### src/rtl/ser_frame_pkg.sv
// Shared parameters, state type and frame-length helper for the serial frame
// transmitter and the receiver-side controller.
package ser_frame_pkg;

  localparam int unsigned DEF_PORT_W = 2;
  localparam int unsigned DEF_LEN_W  = 4;
  localparam int unsigned DEF_DATA_W = 15;

  typedef enum logic [2:0] {
    ST_IDLE,
    ST_ARMED,
    ST_START,
    ST_PORT,
    ST_LEN,
    ST_DATA,
    ST_STOP
  } tx_state_t;

  // Bit periods on the line: start + port + length + payload + stop.
  function automatic int unsigned frame_len(input int unsigned len);
    return 2 + DEF_PORT_W + DEF_LEN_W + len;
  endfunction

endpackage

### src/rtl/frame_shifter.sv
// Loadable LSB-out field shift register with a remaining-bit down-counter.
// Load/shift only take effect on clk_en cycles.
module frame_shifter
  import ser_frame_pkg::*;
#(
  parameter int unsigned DATA_W = DEF_DATA_W,
  parameter int unsigned CNT_W  = DEF_LEN_W
) (
  input  logic              clk,
  input  logic              rst,
  input  logic              clk_en,
  input  logic              load,
  input  logic              shift,
  input  logic [DATA_W-1:0] load_val,
  input  logic [CNT_W-1:0]  load_cnt,
  output logic              head,
  output logic              last
);

  logic [DATA_W-1:0] sr;
  logic [CNT_W-1:0]  cnt;

  // The caller emits load_val[0] itself on the load cycle, so only the
  // remaining bits are kept here.
  always_ff @(posedge clk) begin
    if (rst) begin
      sr  <= '0;
      cnt <= '0;
    end else if (clk_en) begin
      if (load) begin
        sr  <= load_val >> 1;
        cnt <= load_cnt;
      end else if (shift) begin
        sr  <= sr >> 1;
        if (cnt != '0) cnt <= cnt - CNT_W'(1);
      end
    end
  end

  assign head = sr[0];
  assign last = (cnt == '0);

endmodule

### src/rtl/ser_frame_tx.sv
// Serial frame transmitter: captures one request and sends start, port (MSB
// first), length (MSB first), payload (LSB first) and stop, one bit per clk_en.
module ser_frame_tx
  import ser_frame_pkg::*;
#(
  parameter int unsigned PORT_W = DEF_PORT_W,
  parameter int unsigned LEN_W  = DEF_LEN_W,
  parameter int unsigned DATA_W = DEF_DATA_W
) (
  input  logic              clk,
  input  logic              rst,
  input  logic              clk_en,
  input  logic              start,
  input  logic [PORT_W-1:0] port_in,
  input  logic [LEN_W-1:0]  len_in,
  input  logic [DATA_W-1:0] data_in,
  output logic              ser_out,
  output logic              busy,
  output logic              done,
  output logic              reject
);

  tx_state_t         state;
  logic [PORT_W-1:0] port_q;
  logic [LEN_W-1:0]  len_q;
  logic [DATA_W-1:0] data_q;

  logic [PORT_W-1:0] port_rev;
  logic [LEN_W-1:0]  len_rev;
  logic              sh_load, sh_shift, sh_head, sh_last;
  logic [DATA_W-1:0] sh_val;
  logic [LEN_W-1:0]  sh_cnt;

  // MSB-first fields are bit-reversed so the shifter can always send LSB out.
  always_comb begin
    port_rev = '0;
    len_rev  = '0;
    for (int unsigned i = 0; i < PORT_W; i++) port_rev[i] = port_q[PORT_W-1-i];
    for (int unsigned i = 0; i < LEN_W; i++)  len_rev[i]  = len_q[LEN_W-1-i];
  end

  always_comb begin
    sh_load  = 1'b0;
    sh_shift = 1'b0;
    sh_val   = '0;
    sh_cnt   = '0;
    case (state)
      ST_START: begin
        sh_load = 1'b1;
        sh_val  = DATA_W'(port_rev);
        sh_cnt  = LEN_W'(PORT_W - 1);
      end
      ST_PORT: begin
        if (sh_last) begin
          sh_load = 1'b1;
          sh_val  = DATA_W'(len_rev);
          sh_cnt  = LEN_W'(LEN_W - 1);
        end else begin
          sh_shift = 1'b1;
        end
      end
      ST_LEN: begin
        if (sh_last) begin
          sh_load = 1'b1;
          sh_val  = data_q;
          sh_cnt  = len_q - LEN_W'(1);
        end else begin
          sh_shift = 1'b1;
        end
      end
      ST_DATA:  sh_shift = !sh_last;
      default: ;
    endcase
  end

  frame_shifter #(
    .DATA_W (DATA_W),
    .CNT_W  (LEN_W)
  ) u_shifter (
    .clk      (clk),
    .rst      (rst),
    .clk_en   (clk_en),
    .load     (sh_load),
    .shift    (sh_shift),
    .load_val (sh_val),
    .load_cnt (sh_cnt),
    .head     (sh_head),
    .last     (sh_last)
  );

  always_ff @(posedge clk) begin
    if (rst) begin
      state   <= ST_IDLE;
      ser_out <= 1'b1;
      busy    <= 1'b0;
      done    <= 1'b0;
      reject  <= 1'b0;
      port_q  <= '0;
      len_q   <= '0;
      data_q  <= '0;
    end else begin
      done   <= 1'b0;
      reject <= 1'b0;
      case (state)
        ST_IDLE: begin
          ser_out <= 1'b1;
          if (start) begin
            if (len_in != '0) begin
              port_q <= port_in;
              len_q  <= len_in;
              data_q <= data_in;
              busy   <= 1'b1;
              state  <= ST_ARMED;
            end else begin
              reject <= 1'b1;
            end
          end
        end
        ST_ARMED: if (clk_en) begin
          ser_out <= 1'b0;
          state   <= ST_START;
        end
        ST_START: if (clk_en) begin
          ser_out <= sh_val[0];
          state   <= ST_PORT;
        end
        ST_PORT: if (clk_en) begin
          ser_out <= sh_last ? sh_val[0] : sh_head;
          if (sh_last) state <= ST_LEN;
        end
        ST_LEN: if (clk_en) begin
          ser_out <= sh_last ? sh_val[0] : sh_head;
          if (sh_last) state <= ST_DATA;
        end
        ST_DATA: if (clk_en) begin
          if (sh_last) begin
            ser_out <= 1'b1;
            state   <= ST_STOP;
          end else begin
            ser_out <= sh_head;
          end
        end
        ST_STOP: if (clk_en) begin
          busy  <= 1'b0;
          done  <= 1'b1;
          state <= ST_IDLE;
        end
        default: state <= ST_IDLE;
      endcase
    end
  end

endmodule

### config.mk
export PLATFORM = asap7
export DESIGN_NAME = ser_frame_tx
export DESIGN_NICKNAME = d
export VERILOG_FILES = /design/src/rtl/ser_frame_pkg.sv /design/src/rtl/frame_shifter.sv /design/src/rtl/ser_frame_tx.sv
export SDC_FILE = /design/constraint.sdc
export NUM_CORES = 1
export LEC_CHECK = 0
export ABC_CLOCK_PERIOD_IN_PS = 300
export BUFFER_PORTS_ARGS = -buffer_cell BUFx2_ASAP7_75t_R
export CORE_ASPECT_RATIO = 1.25
export CORE_UTILIZATION = 59
export CORNER = BC
export DETAILED_ROUTE_END_ITERATION = 8
export MAX_ROUTING_LAYER = M5
export PLACE_DENSITY = 0.81
export SLEW_MARGIN = 20
export SYNTH_ARGS = -nofsm -noshare
export SYNTH_HDL_FRONTEND = slang
export SYNTH_HIERARCHICAL = 1
export SYNTH_MINIMUM_KEEP_SIZE = 0
export SYNTH_SLANG_ARGS = --single-unit
### constraint.sdc
# times in ps, capacitances in fF
create_clock -name clk -period 300 [get_ports clk]
set_input_delay 45 -clock clk [delete_from_list [all_inputs] [get_ports clk]]
set_output_delay 45 -clock clk [all_outputs]
set_load 2 [all_outputs]
Yosys cells after proc, flatten, opt, wreduce, memory -nomap -nowiden
Index checks and enable logic that the tools add are counted.
- logic and storage cells: 90
- memories kept: 0
- latch bits: 0
- flip-flop bits (word level): 47
- memory bits (read-only): 0
- bits of input ports: 25
- output and inout bits: 4
- memory bits (writable): 0
- add/sub/neg operators: 2
- div/mod/pow operators: 0
- shift operators: 0
- reductions and logical operators: 18
- muxes and demuxes: 39
- equal/unequal tests: 18
- $mul: 0
- bitwise gates (word level): 3
- magnitude comparators: 0
- operator list (operator ; number):
    2-to-1 mux 15 bit ; 3
    one-hot mux 15 bit (3 select lines) ; 1
    2-to-1 mux 3 bit ; 11
    != test 2 bit, second input constant ; 11
    one-hot mux 3 bit (7 select lines) ; 1
    2-to-1 mux 4 bit ; 5
    2-to-1 mux 1 bit ; 12
    one-hot mux 4 bit (3 select lines) ; 1
    AND reduction 11 bit ; 1
    == test 3 bit, second input constant ; 3
    nonzero test 4 bit ; 2
    subtractor 4 x 1 -> 4 bit, second input constant ; 2
    == test 3 x 2 -> 1 bit, second input constant ; 2
    one-hot mux 1 bit (2 select lines) ; 3
    AND reduction 3 bit ; 2
    nonzero test 2 bit ; 3
    one-hot mux 1 bit (5 select lines) ; 1
    AND reduction 5 bit ; 1
    nonzero test 5 bit ; 1
    zero test 4 bit ; 1
    AND reduction 4 bit ; 1
    OR reduction 2 bit ; 2
    == test 3 x 1 -> 1 bit, second input constant ; 1
    zero test 3 bit ; 1
    other kinds (6) ; 8

Depth between registers and ports, before layout
Gate-level depths: netlist of run 1.
- depth after elaboration: 6
- mapped depth: 11
- depth with buffers taken out: 8

By module
Netlist of run 1, hierarchy kept.
- modules (own cells, without submodules) (module ; cells an instance ; times used ; seq. area each (um2) ; area an instance (um2)):
    ser_frame_tx ; 170 ; 1 ; 8.165 ; 21.841
    frame_shifter ; 97 ; 1 ; 5.249 ; 13.997

Least setup slack after synthesis of run 1
OpenSTA, ideal clock, no wires.
- kind: reg-to-reg
- start: register u_shifter.cnt[2]
- end: register u_shifter.cnt[2]
- path slack: 41.4 ps
- arrival time: 248.5 ps
- cell stages (with the launch flop): 11
- data required time: 289.9 ps
- clock period less this slack: 258.6 ps
- setup time: 10.1 ps
- buffers on the path: 3
- cell sequence: DFFHQNx1 > AND4x1 > BUFx6f > BUFx2 > AND4x1 > OR3x1 > BUFx6f > NAND2x1 > AO21x2 > OA21x2 > OA211x2
- longest elaborated chain between the ends: 5
- elaborated cells between the ends (all ways): 16
- classes of those cells: add/sub: 1; mux: 9; reduce/logical: 6
- ends and longest elaborated chain (what ; line ; source):
    start: declaration ; frame_shifter.sv:21 ; logic [CNT_W-1:0] cnt;
    start signal: assignment ; frame_shifter.sv:32 ; cnt <= load_cnt;
    start signal: assignment ; frame_shifter.sv:35 ; if (cnt != '0) cnt <= cnt - CNT_W'(1);
    zero test 4 bit * ; frame_shifter.sv:41 ; assign last = (cnt == '0);
    net sh_last ; ser_frame_tx.sv:30 ; logic sh_load, sh_shift, sh_head, sh_last;
    2-to-1 mux 1 bit * ; ser_frame_tx.sv:54, ser_frame_tx.sv:63 ;
    one-hot mux 1 bit (2 select lines) * ; ser_frame_tx.sv:47 ; case (state)
    net sh_load ; ser_frame_tx.sv:30 ;
    nonzero test 2 bit (no line) ; -- ;
    AND reduction 3 bit (no line) ; -- ;
Mark *: on every way through the listed nets, which the timed path passes. The rest lies on a longest branch. The select of a mux whose other input is x is not followed.
A chain may end at the register's enable or synchronous reset.

Worst setup path after layout of run 1
- start: register u_shifter.cnt[2]
- end: register u_shifter.sr[7]
- longest elaborated chain between the ends: 5
- elaborated cells between the ends (all ways): 11
- classes of those cells: mux: 7; reduce/logical: 4
- ends and longest elaborated chain (what ; line ; source):
    zero test 4 bit * ; frame_shifter.sv:41 ;
    net sh_last ; ser_frame_tx.sv:30 ;
    2-to-1 mux 1 bit * ; ser_frame_tx.sv:54, ser_frame_tx.sv:63 ;
    one-hot mux 1 bit (2 select lines) * ; ser_frame_tx.sv:47 ;
    net sh_load ; ser_frame_tx.sv:30 ;
    nonzero test 2 bit (no line) ; -- ;
    AND reduction 2 bit (no line) ; -- ;
    end signal: assignment ; frame_shifter.sv:31 ; sr <= load_val >> 1;
    end signal: assignment ; frame_shifter.sv:34 ; sr <= sr >> 1;
    end: declaration ; frame_shifter.sv:20 ; logic [DATA_W-1:0] sr;
Mark *: on every way through the listed nets, which the timed path passes. The rest lies on a longest branch.

==> metrics list, run 1 <==
- Run status: finished, final reports clean
- Cell area after synthesis: about 36 µm²
- Slew headroom: between 60% and 70%
- The die is about 11 µm tall.
* Pre-antenna DRT Iters: 3
- The count of final max-slew check failures is 0.
* Final Cycle Share: 92.3%
- Vias: ~2400
* Routed WL per cell: between 1.5 and 2 µm
* Total track usage: between 10% and 20%
- The most critical setup path has its startpoint at u_shifter/cnt[2]$_SDFFE_PP0P_.
* RSZ-0062 raised after global routing: no
- Fraction of layout cells with a size suffix above 1: 35.7%
* Remaining antenna violation count: 0
- For the final database, setup skew stands at roughly 4.6 ps.
* Initial cell density of the core: between 60% and 70%
- The floorplan step defined a core boundary enclosing approximately 58 µm².
- First-pass GRT wire length: around 1000 µm
- The wire-length estimate of the detail-placed layout is about 430 µm.
- Summing all flip-flop and latch instances after layout gives 13.4 µm².
* Vias in the first global route: approximately 2300
* Number of max-capacitance violations reported: 0
- Routability-driven placement congestion ratio: around 0.55
* Worst path setup slack after routing: around 23 ps
* Std cell rows: 31
* Total wirelength of the detailed-routed design: between 600 and 700 µm
- Critical path start-end classification: flop to flop
* Leakage dissipation: 23.6 nW
- Layout Area Growth over Synthesis: 9.98%
- No sink is reached through more buffers than the 2 on the longest clock path.
- Post-CTS Repair Setup Buffers: 0
* Clk Latency, worst-skew pair: about 43 ps
- For this run the aggregate overflow at the end of global routing stands at 0.
- Adding up every negative setup slack in the final design gives 0 ps.
* Max IR drop VDD: 4.13 mV
* Cts bufs inserted: 5
- Fill cell instance count of the final layout: 303
- STA puts the critical path data arrival time at 307 ps.
- The clock drives 46 sinks.
- Pwr per Cell Area: 18300 nW/µm²
- The floorplan step defined a die boundary enclosing roughly 95 µm².
- # resized after CTS: 0
* Critical path's top delay family: simple AND/OR/NAND/NOR gates
- During placement, the flow inserted port buffers numbering 28.
* Root buffer cell: BUFx2_ASAP7_75t_R
- Worst Setup Start Kind: flop
- On the worst path, the slowest cell contributes a delay of approximately 55 ps.
* Hold Buf Count CTS: 0
- CP Data Required Time: 330 ps
* Slew @ Worst Pin: between 100 and 150 ps
- Area after DPL: 37.9 µm²
- In this run the most critical hold path is launched from data_in[0].
- Synthesized instance count: between 200 and 300
- Clock-pin slew was measured on the worst setup and hold paths at 34 ps.
- Worst setup slack before clock tree synthesis: ~37 ps
* Clock tree from TritonCTS: built
* Crit. End Element: flop
- Final critical-path required period: roughly 280 ps
- Hold Fails Final Rpt: 0
* Final number of setup-violating endpoints: 0
- Walking the worst path, the cells encountered are AND4x1 > AND4x1 > OR3x1 > BUFx6f > NAND2x1 > OA211x2 > AOI211x1.
- For this block, the initial DRC count from the detailed router was a little under 90.
- 0 antenna diodes ended up in the layout.
- In this run the critical register-to-register path is launched from u_shifter/cnt[2]$_SDFFE_PP0P_.
- I/O pin count: 29
* Maximum clock frequency: between 3 and 4 GHz
- Die X: between 8 and 9 µm
- Multi-input logic area: 18.9 µm²
- The final layout contains 310 nets.
- Together, buffers and inverters on the worst path number 1.
- Mean instance size in the synthesized netlist: about 0.13 µm²
- Max Fanout on Critical Path: 28
* Slowest-stage cell, CP: DFFHQNx1_ASAP7_75t_R
- Largest net degree at the start of global routing: 35
- Vias per cell: roughly 6.9
- H-tree depth reported by CTS: 2
- Counting every net in the synthesized netlist gives 289.
- Once layout is done, the placed cells without fillers occupy ~40 µm².
* Critical Path Most Common Cell: AND4x1_ASAP7_75t_R
- Yosys printed 33 warnings.
- Count of unresolved DRC violations after routing: 0
* Hold crit path type: input port to flop
==> area by class of cell <==
| cell class | count | area share (%) |
|---|---|---|
| clock buffer | 7 | 2.65 |
| clock inverter | 1 | 0.261 |
| inverter | 23 | 2.58 |
| multi-input combinational | 173 | 48.4 |
| sequential | 46 | 34.4 |
| tap | 62 | 4.63 |
| timing repair buffer | 36 | 7.17 |
==> routing by layer <==
metal  up-vias  GRT usage, %  wire, µm
M1         970             -         -
M2        1300          18.9       240
M3         113          16.9       315
M4          22          2.73        40
M5           0          2.22        15
M6           0             -         0
M7           -             -         0
==> cells in the final DEF (no fill, tap or decap), types with 4 or more instances in the layout <==
master                instances
OA211x2_ASAP7_75t_R          34
DFFHQNx1_ASAP7_75t_R         46
BUFx2_ASAP7_75t_R            33
OAI21x1_ASAP7_75t_R           4
AND3x1_ASAP7_75t_R            8
AND2x2_ASAP7_75t_R           10
INVx1_ASAP7_75t_R            23
BUFx3_ASAP7_75t_R             7
AOI21x1_ASAP7_75t_R           4
OA21x2_ASAP7_75t_R            6
NAND2x1_ASAP7_75t_R          39
AO21x1_ASAP7_75t_R           11
NOR2x1_ASAP7_75t_R           15
AOI211x1_ASAP7_75t_R         14
==> report_power, final <==
part | switching (W) | internal (W) | leakage [nW] | total, W
Clock | 0.0000835 | 0.0000932 | 0.984 | 0.000177
Combinational | 0.000113 | 0.000102 | 15.2 | 0.000215
Sequential | 0.0000319 | 0.000292 | 7.46 | 0.000323
==> final timing paths <==
kind	depth (start not counted)	to	slack, ps
setup / recovery	7	u_shifter/sr[7]$_SDFFE_PP0P_	23
hold / removal	2	data_q[0]$_SDFFE_PP0P_	19
setup reg to reg	7	u_shifter/sr[7]$_SDFFE_PP0P_	23
hold reg to reg	1	u_shifter/sr[11]$_SDFFE_PP0P_	41
==> registers in the layout (all words and copies together) (netlist names) <==
name / count
data_q: 15
u_shifter/sr: 14
len_q: 4
u_shifter/cnt: 4
state: 3
port_q: 2
busy: 1
done: 1
reject: 1
ser_out: 1
==> metrics by stage <==
stage,instances,util [%],power (W),hold slack (ps)
after floorplan,264,-,0.000537,38.0
after CTS,348,67.5,0.000715,19.2
after global placement,340,65.5,0.000544,39.3
final,348,67.5,0.000715,19.0
after detailed placement,340,65.5,0.000546,39.2
after global routing,348,67.5,0.000734,17.0
(Power assumes the default switching activity.)
==> run 2, diff against run 1 <==
--- a/config.mk
+++ b/config.mk
@@ -8,11 +8,10 @@
 export ABC_CLOCK_PERIOD_IN_PS = 300
 export BUFFER_PORTS_ARGS = -buffer_cell BUFx2_ASAP7_75t_R
 export CORE_ASPECT_RATIO = 1.25
-export CORE_UTILIZATION = 59
+export CORE_UTILIZATION = 42
 export CORNER = BC
 export DETAILED_ROUTE_END_ITERATION = 8
 export MAX_ROUTING_LAYER = M5
-export PLACE_DENSITY = 0.81
 export SLEW_MARGIN = 20
 export SYNTH_ARGS = -nofsm -noshare
 export SYNTH_HDL_FRONTEND = slang
==> metrics list, run 2 (synthesis results as in run 1) <==
* First-pass GRT wire length: 1000 µm (-1.4%)
* Estimated wirelength of the detail-placed design: 443 µm (+2.8%)
* Clk Latency, worst-skew pair: 43 ps (about the same)
- The cell count after placement is 353 (+3.8%).
- Routed WL per cell: 1.67 µm (-5.0%)
- The count of final max-slew check failures is 0 (unchanged).
- Pwr per Cell Area: 17200 nW/µm² (-6.2%)
* Hold Buf Count CTS: 0 (unchanged)
- The effective utilization at floorplan was 43.6% (-18 points).
- Max IR drop VDD: 3.19 mV (-23%)
* Critical path start-end classification: flop to flop
- Delay of the slowest critical-path stage: 55 ps (about the same)
- The number of filler instances in the final layout was 432 (+43%).
* Final hold slack: 18.9 ps (-0.111 ps)
* Initial drt markers: 64 (-28%)
- The worst clock skew is 4.14 ps (-0.454 ps).
- Max Fanout on Critical Path: 27 (-3.6%)
- The slew at the pin with the worst max-slew slack is 119 ps (-2.00 ps).
* # resized after CTS: 0 (unchanged)
- Root buffer cell: BUFx2_ASAP7_75t_R
* Most frequent standard cell in the layout excluding fill and tap cells: DFFHQNx1_ASAP7_75t_R
* Critical Path Most Common Cell: AND4x1_ASAP7_75t_R
- The final layout net count was 311 (+0.32%).
- Total wirelength of the detailed-routed design: 603 µm (-1.5%)
- The buffer count from post-CTS setup fixing is 0 (unchanged).
- In the layout the commonest cells are DFFHQNx1_ASAP7_75t_R (46), NAND2x1_ASAP7_75t_R (39), OA211x2_ASAP7_75t_R (34).
- The data arrival time of the critical path is 306 ps (about the same).
- The share of final-layout standard cells stronger than drive strength 1 was 35.9% (+0.22 points).
- The area of the core region came to 81.5 µm² (+41%).
- The number of max-cap violations came to 0 (unchanged).
- The number of vias per cell was 6.45 (-6.6%).
- Remaining antenna violation count: 0 (unchanged)
- Number of cells in the finished layout apart from fillers: 361 (+3.7%)
- Final standard cell area without fillers: 39.1 µm² (+0.22%)
* Maximum clock frequency: 3.63 GHz (+0.53%)
- The number of levels in the clock H-tree came to 2 (unchanged).
- Area after DPL: 38.3 µm² (+1.2%)
- The number of vias in the routed layout was 2330 (-3.1%).
- Run status: finished, final reports clean
- Die footprint: 126 µm² (+32%)
- Hold Fails Final Rpt: 0 (unchanged)
* Pre-antenna DRT Iters: 4 (+1)
* Layout Area Growth over Synthesis: 10.2%
- Slew headroom: 62.9% (+0.62 points)
* Critical path, cell by cell: AND4x1 > AND4x1 > OR3x1 > BUFx6f > NAND2x1 > OA211x2 > AOI211x1
- The number of CTS-inserted buffers came to 5 (unchanged).
- The clock-pin slew of the registers on the worst-case setup and hold paths came to 34 ps (about the same).
- The die outline height is 12.3 µm (+15%).
* Clock tree from TritonCTS: built
- The reported leakage power was 23.3 nW (-1.4%).
- Diode count: 0 (unchanged)
* Final Cycle Share: 91.8% (-0.48 points)
- Top Registers: data_q (15), u_shifter/sr (14)
- Number of buffers between clock root and the deepest sink: 2 (unchanged)
- The largest net degree at the start of global routing came to 34 (-2.9%).
- Hold crit path type: input port to flop
* Crit. End Element: flop
* GRT Residual Overflow: 0 (unchanged)
- Final critical-path required period: 275 ps (-1.45 ps)
* Count of buffers inserted at the top-level ports: 28 (unchanged)
- The count of pins on the block boundary was 29 (unchanged).
- The overall fraction of global-route tracks in use came to 8.17% (-2.7 points).
* Count of unresolved DRC violations after routing: 0 (unchanged)
- The clock sink count was 46 (unchanged).
* Routability-driven placement congestion ratio: 0.530 (-3.1%)
* Register with the most flip-flops: data_q
- The final count of negative-setup-slack endpoints was 0 (unchanged).
- The floorplan row count is 37 (+19%).
* Aggregate negative setup slack: 0 ps (unchanged)
- Overall Power: 0.000672 W (-6.0%)
* CP Data Required Time: 331 ps (about the same)
- RSZ-0062 raised after global routing: no
- Die X: 10.2 µm (+14%)
- Worst Setup Start Kind: flop
* Largest register FFs: 15 (unchanged)
- Slowest-stage cell, CP: DFFHQNx1_ASAP7_75t_R
- The via count of the first global-routing pass came to 2158 (-5.3%).
[run 2: worst paths after layout]
check | slack [ps] | depth (start not counted) | start | end
max | 25 | 7 | u_shifter/cnt[2]$_SDFFE_PP0P_ | u_shifter/sr[11]$_SDFFE_PP0P_
min | 19 | 2 | data_in[2] | data_q[2]$_SDFFE_PP0P_
max reg2reg | 25 | 7 | u_shifter/cnt[2]$_SDFFE_PP0P_ | u_shifter/sr[11]$_SDFFE_PP0P_
min reg2reg | 41 | 1 | u_shifter/sr[1]$_SDFFE_PP0P_ | u_shifter/sr[1]$_SDFFE_PP0P_
[run 2: cell type report]
type,instances,area [µm²],share of cell area [%]
Inverter,23,1.01,2.57
Timing Repair Buffer,37,2.89,7.38
Tap cell,74,2.16,5.51
Sequential cell,46,13.4,34.3
Multi-Input combinational cell,173,18.9,48.2
Clock buffer,6,0.598,1.53
Clock inverter,2,0.190,0.484
[run 2: metal layers]
metal | up-vias | global-route usage [%] | wire length [µm]
M1 | 972 | - | -
M2 | 1266 | 14.5 | 264
M3 | 70 | 12.1 | 294
M4 | 22 | 1.94 | 25
M5 | 0 | 2.07 | 20
M6 | 0 | - | 0
M7 | - | - | 0
[run 2: per-stage QoR]
step | worst slack (ps) | util [%]
floorplan | 42.1 | -
global placement | 38.6 | 47.1
detailed placement | 36.3 | 47.1
CTS | 28.1 | 48.0
global route | 19.3 | 48.0
finish | 24.7 | 48.0
[run 2: worst max-delay path: cells and delay by family (launching register included)]
kind	cells	cell delay [ps]
buffers and inverters	1	31
AOI/OAI and AO/OA	2	39
and+or+nand+nor	4	129
DFF	1	55
[run 2: power by group]
group | switching (W) | leakage, nW | internal [W]
registers | 0.0000333 | 7.46 | 0.000292
clock network | 0.0000842 | 0.593 | 0.0000511
logic | 0.000110 | 15.3 | 0.000102
total | 0.000228 | 23.3 | 0.000445
==> run 3, diff against run 2 <==
--- a/config.mk
+++ b/config.mk
@@ -8,10 +8,11 @@
 export ABC_CLOCK_PERIOD_IN_PS = 300
 export BUFFER_PORTS_ARGS = -buffer_cell BUFx2_ASAP7_75t_R
 export CORE_ASPECT_RATIO = 1.25
-export CORE_UTILIZATION = 42
+export CORE_UTILIZATION = 51
 export CORNER = BC
 export DETAILED_ROUTE_END_ITERATION = 8
 export MAX_ROUTING_LAYER = M5
+export PLACE_DENSITY = 0.72
 export SLEW_MARGIN = 20
 export SYNTH_ARGS = -nofsm -noshare
 export SYNTH_HDL_FRONTEND = slang
==> metrics list, run 3 (synthesis results as in run 1) <==
- TritonCTS built the clock tree.
* Overall Power: 0.000719 W (+7.0%)
- The number of nets still failing antenna checks after routing came to 0 (unchanged).
- The slowest stage of the critical path is the DFFHQNx1_ASAP7_75t_R cell.
- The worst hold slack is 19.3 ps (+0.436 ps).
- The worst setup path is launched from a flop.
* Count of unresolved DRC violations after routing: 0 (unchanged)
* Routed WL per cell: 1.65 µm (-1.5%)
* Final number of setup-violating endpoints: 0 (unchanged)
* Number of max-capacitance violations reported: 0 (unchanged)
- Worst path setup slack after routing: 24.6 ps (-0.0937 ps)
- Post-CTS Repair Setup Buffers: 0 (unchanged)
- Critical Path Most Common Cell: AND4x1_ASAP7_75t_R
- The signal on the critical path passes through AND4x1 > AND4x1 > OR3x1 > BUFx6f > NAND2x1 > OA211x2 > AOI211x1.
* Std cell rows: 34 (-8.1%)
- The library cell used most frequently in the layout, excluding fill and tap cells, is DFFHQNx1_ASAP7_75t_R.
* Total wirelength of the detailed-routed design: 584 µm (-3.2%)
- Slew @ Worst Pin: 120 ps (+1.85 ps)
* Maximum clock frequency: 3.63 GHz (about the same)
- Hold crit path type: input port to flop
- The footprint of the multi-input gates was 18.9 µm² (unchanged).
* Max-slew violation total from the final report: 0 (unchanged)
- Diode count: 0 (unchanged)
- The iteration count of the initial detailed-routing pass is 4 (unchanged).
* Die footprint: 107 µm² (-15%)
- Max IR drop VDD: 4.68 mV (+47%)
* Delay of the slowest critical-path stage: 55 ps (about the same)
* Pwr per Cell Area: 18200 nW/µm² (+6.2%)
- Vias in the first global route: 2244 (+4.0%)
- Root buffer cell: BUFx2_ASAP7_75t_R
* RSZ-0062 raised after global routing: no
- Run status: finished, final reports clean
- Arrival time of data at the critical path endpoint: 305 ps (about the same)
* Clk Latency, worst-skew pair: 43 ps (about the same)
* H-tree depth reported by CTS: 2 (unchanged)
- Clock Sink Count: 46 (unchanged)
- The cell family contributing the most delay on the critical path is simple AND/OR/NAND/NOR gates.
- Initial cell density of the core: 52.3% (+8.7 points)
* Crit. End Element: flop
- Vias per cell: 6.68 (+3.4%)
* Clock-pin transition on the worst setup and hold timing paths: 34 ps (about the same)
- The worst clock skew came to 4.34 ps (+0.195 ps).
* Top Registers: data_q (15), u_shifter/sr (14)
* Slew headroom: 62.4% (-0.58 points)
- Hold Fails Final Rpt: 0 (unchanged)
- I/O pin count: 29 (unchanged)
* Final critical-path required period: 275 ps (+0.0937 ps)
- Estimated wirelength of the detail-placed design: 431 µm (-2.7%)
- Leading cell types in the layout, fill and taps excluded: DFFHQNx1_ASAP7_75t_R (46), NAND2x1_ASAP7_75t_R (39), OA211x2_ASAP7_75t_R (34)
- The die outline height came to 11.3 µm (-7.7%).
- The count of input and output buffers is 28 (unchanged).
* Worst setup slack before clock tree synthesis: 37.4 ps (+1.03 ps)
- The first-pass GRT wire length is 986 µm (-1.7%).
* Register with the most flip-flops: data_q
- The number of CTS-inserted buffers came to 5 (unchanged).
* Final Cycle Share: 91.8% (about the same)
- CP Data Required Time: 330 ps (about the same)
- The reported leakage power came to 23.9 nW (+2.4%).
- The number of filler instances in the final layout is 341 (-21%).
- Routability-driven placement congestion ratio: 0.543 (+2.5%)
- Max Fanout on Critical Path: 27 (unchanged)
- The area of the core region came to 67.9 µm² (-17%).
* Vias: 2370 (+1.7%)
- The number of violations reported at the end of detailed-routing iteration 0 is 48 (-25%).
- The footprint of the flip-flops and latches came to 13.4 µm² (unchanged).
- # resized after CTS: 0 (unchanged)
- Layout Area Growth over Synthesis: 11.0%
- Aggregate negative setup slack: 0 ps (unchanged)
- The number of flip-flops under the largest register name came to 15 (unchanged).
- Hold Buf Count CTS: 0 (unchanged)
- Nets@finish: 311 (unchanged)
* Critical path start-end classification: flop to flop
- The width of the chip came to 9.46 µm (-7.4%).
* Fraction of layout cells with a size suffix above 1: 35.9% (unchanged)
- The largest net degree at the start of global routing was 28 (-18%).
* Total track usage: 9.29% (+1.1 points)
- The global-route congestion overflow total is 0 (unchanged).
* Count of buffer and inverter cells on the critical path: 1 (unchanged)
- The clock tree buffer depth is 2 (unchanged).
run 3: cell types whose count changed in the layout (fill, tap and decap cells not counted):
cell	before	now
BUFx3_ASAP7_75t_R	8	6
BUFx6f_ASAP7_75t_R	1	3
INVx6_ASAP7_75t_R	1	0
BUFx24_ASAP7_75t_R	0	1
INVx3_ASAP7_75t_R	1	0
INVx5_ASAP7_75t_R	0	1
run 3: routing by layer:
| layer | track usage [%] | up-vias | part of all wire [%] | wire, µm |
|---|---|---|---|---|
| M5 | 2.10 | 0 | 2.7 | 16 |
| M6 | - | 0 | 0 | 0 |
| M2 | 15.6 | 1265 | 41 | 239 |
| M1 | - | 972 | - | - |
| M3 | 14.7 | 109 | 49 | 288 |
| M4 | 2.17 | 24 | 6.7 | 39 |
| M7 | - | - | 0 | 0 |
run 3: final cells by class:
| class | count | area share, % |
|---|---|---|
| Inverter | 23 | 2.55 |
| Clock buffer | 7 | 2.63 |
| Multi-Input combinational cell | 173 | 47.9 |
| Tap cell | 68 | 5.03 |
| Timing Repair Buffer | 37 | 7.62 |
| Sequential cell | 46 | 34.0 |
| Clock inverter | 1 | 0.259 |
run 3: final timing paths:
kind | slack, ps | start | depth (start not counted) | to
worst min-delay path | 19 | data_in[2] | 2 | data_q[2]$_SDFFE_PP0P_
worst max-delay path | 25 | u_shifter/cnt[2]$_SDFFE_PP0P_ | 7 | u_shifter/sr[11]$_SDFFE_PP0P_
worst max register to register | 25 | u_shifter/cnt[2]$_SDFFE_PP0P_ | 7 | u_shifter/sr[11]$_SDFFE_PP0P_
worst min register to register | 41 | u_shifter/sr[3]$_SDFFE_PP0P_ | 1 | u_shifter/sr[3]$_SDFFE_PP0P_
run 3: power by group:
group	leakage (nW)	switching (W)	internal, W	total, W
Sequential	7.46	0.0000320	0.000291	0.000323
Clock	0.984	0.0000833	0.0000931	0.000176
Combinational	15.4	0.000113	0.000106	0.000219
Total	23.9	0.000229	0.000491	0.000719
run 3: through the flow:
stage / utilization [%] / cell area, µm² / std cells
finish: 58.1 / 39.4 / 355
global placement: 56.4 / 38.3 / 347
floorplan: - / 35.5 / 264
detailed placement: 56.4 / 38.3 / 347
CTS: 58.1 / 39.4 / 355
global route: 58.1 / 39.4 / 355
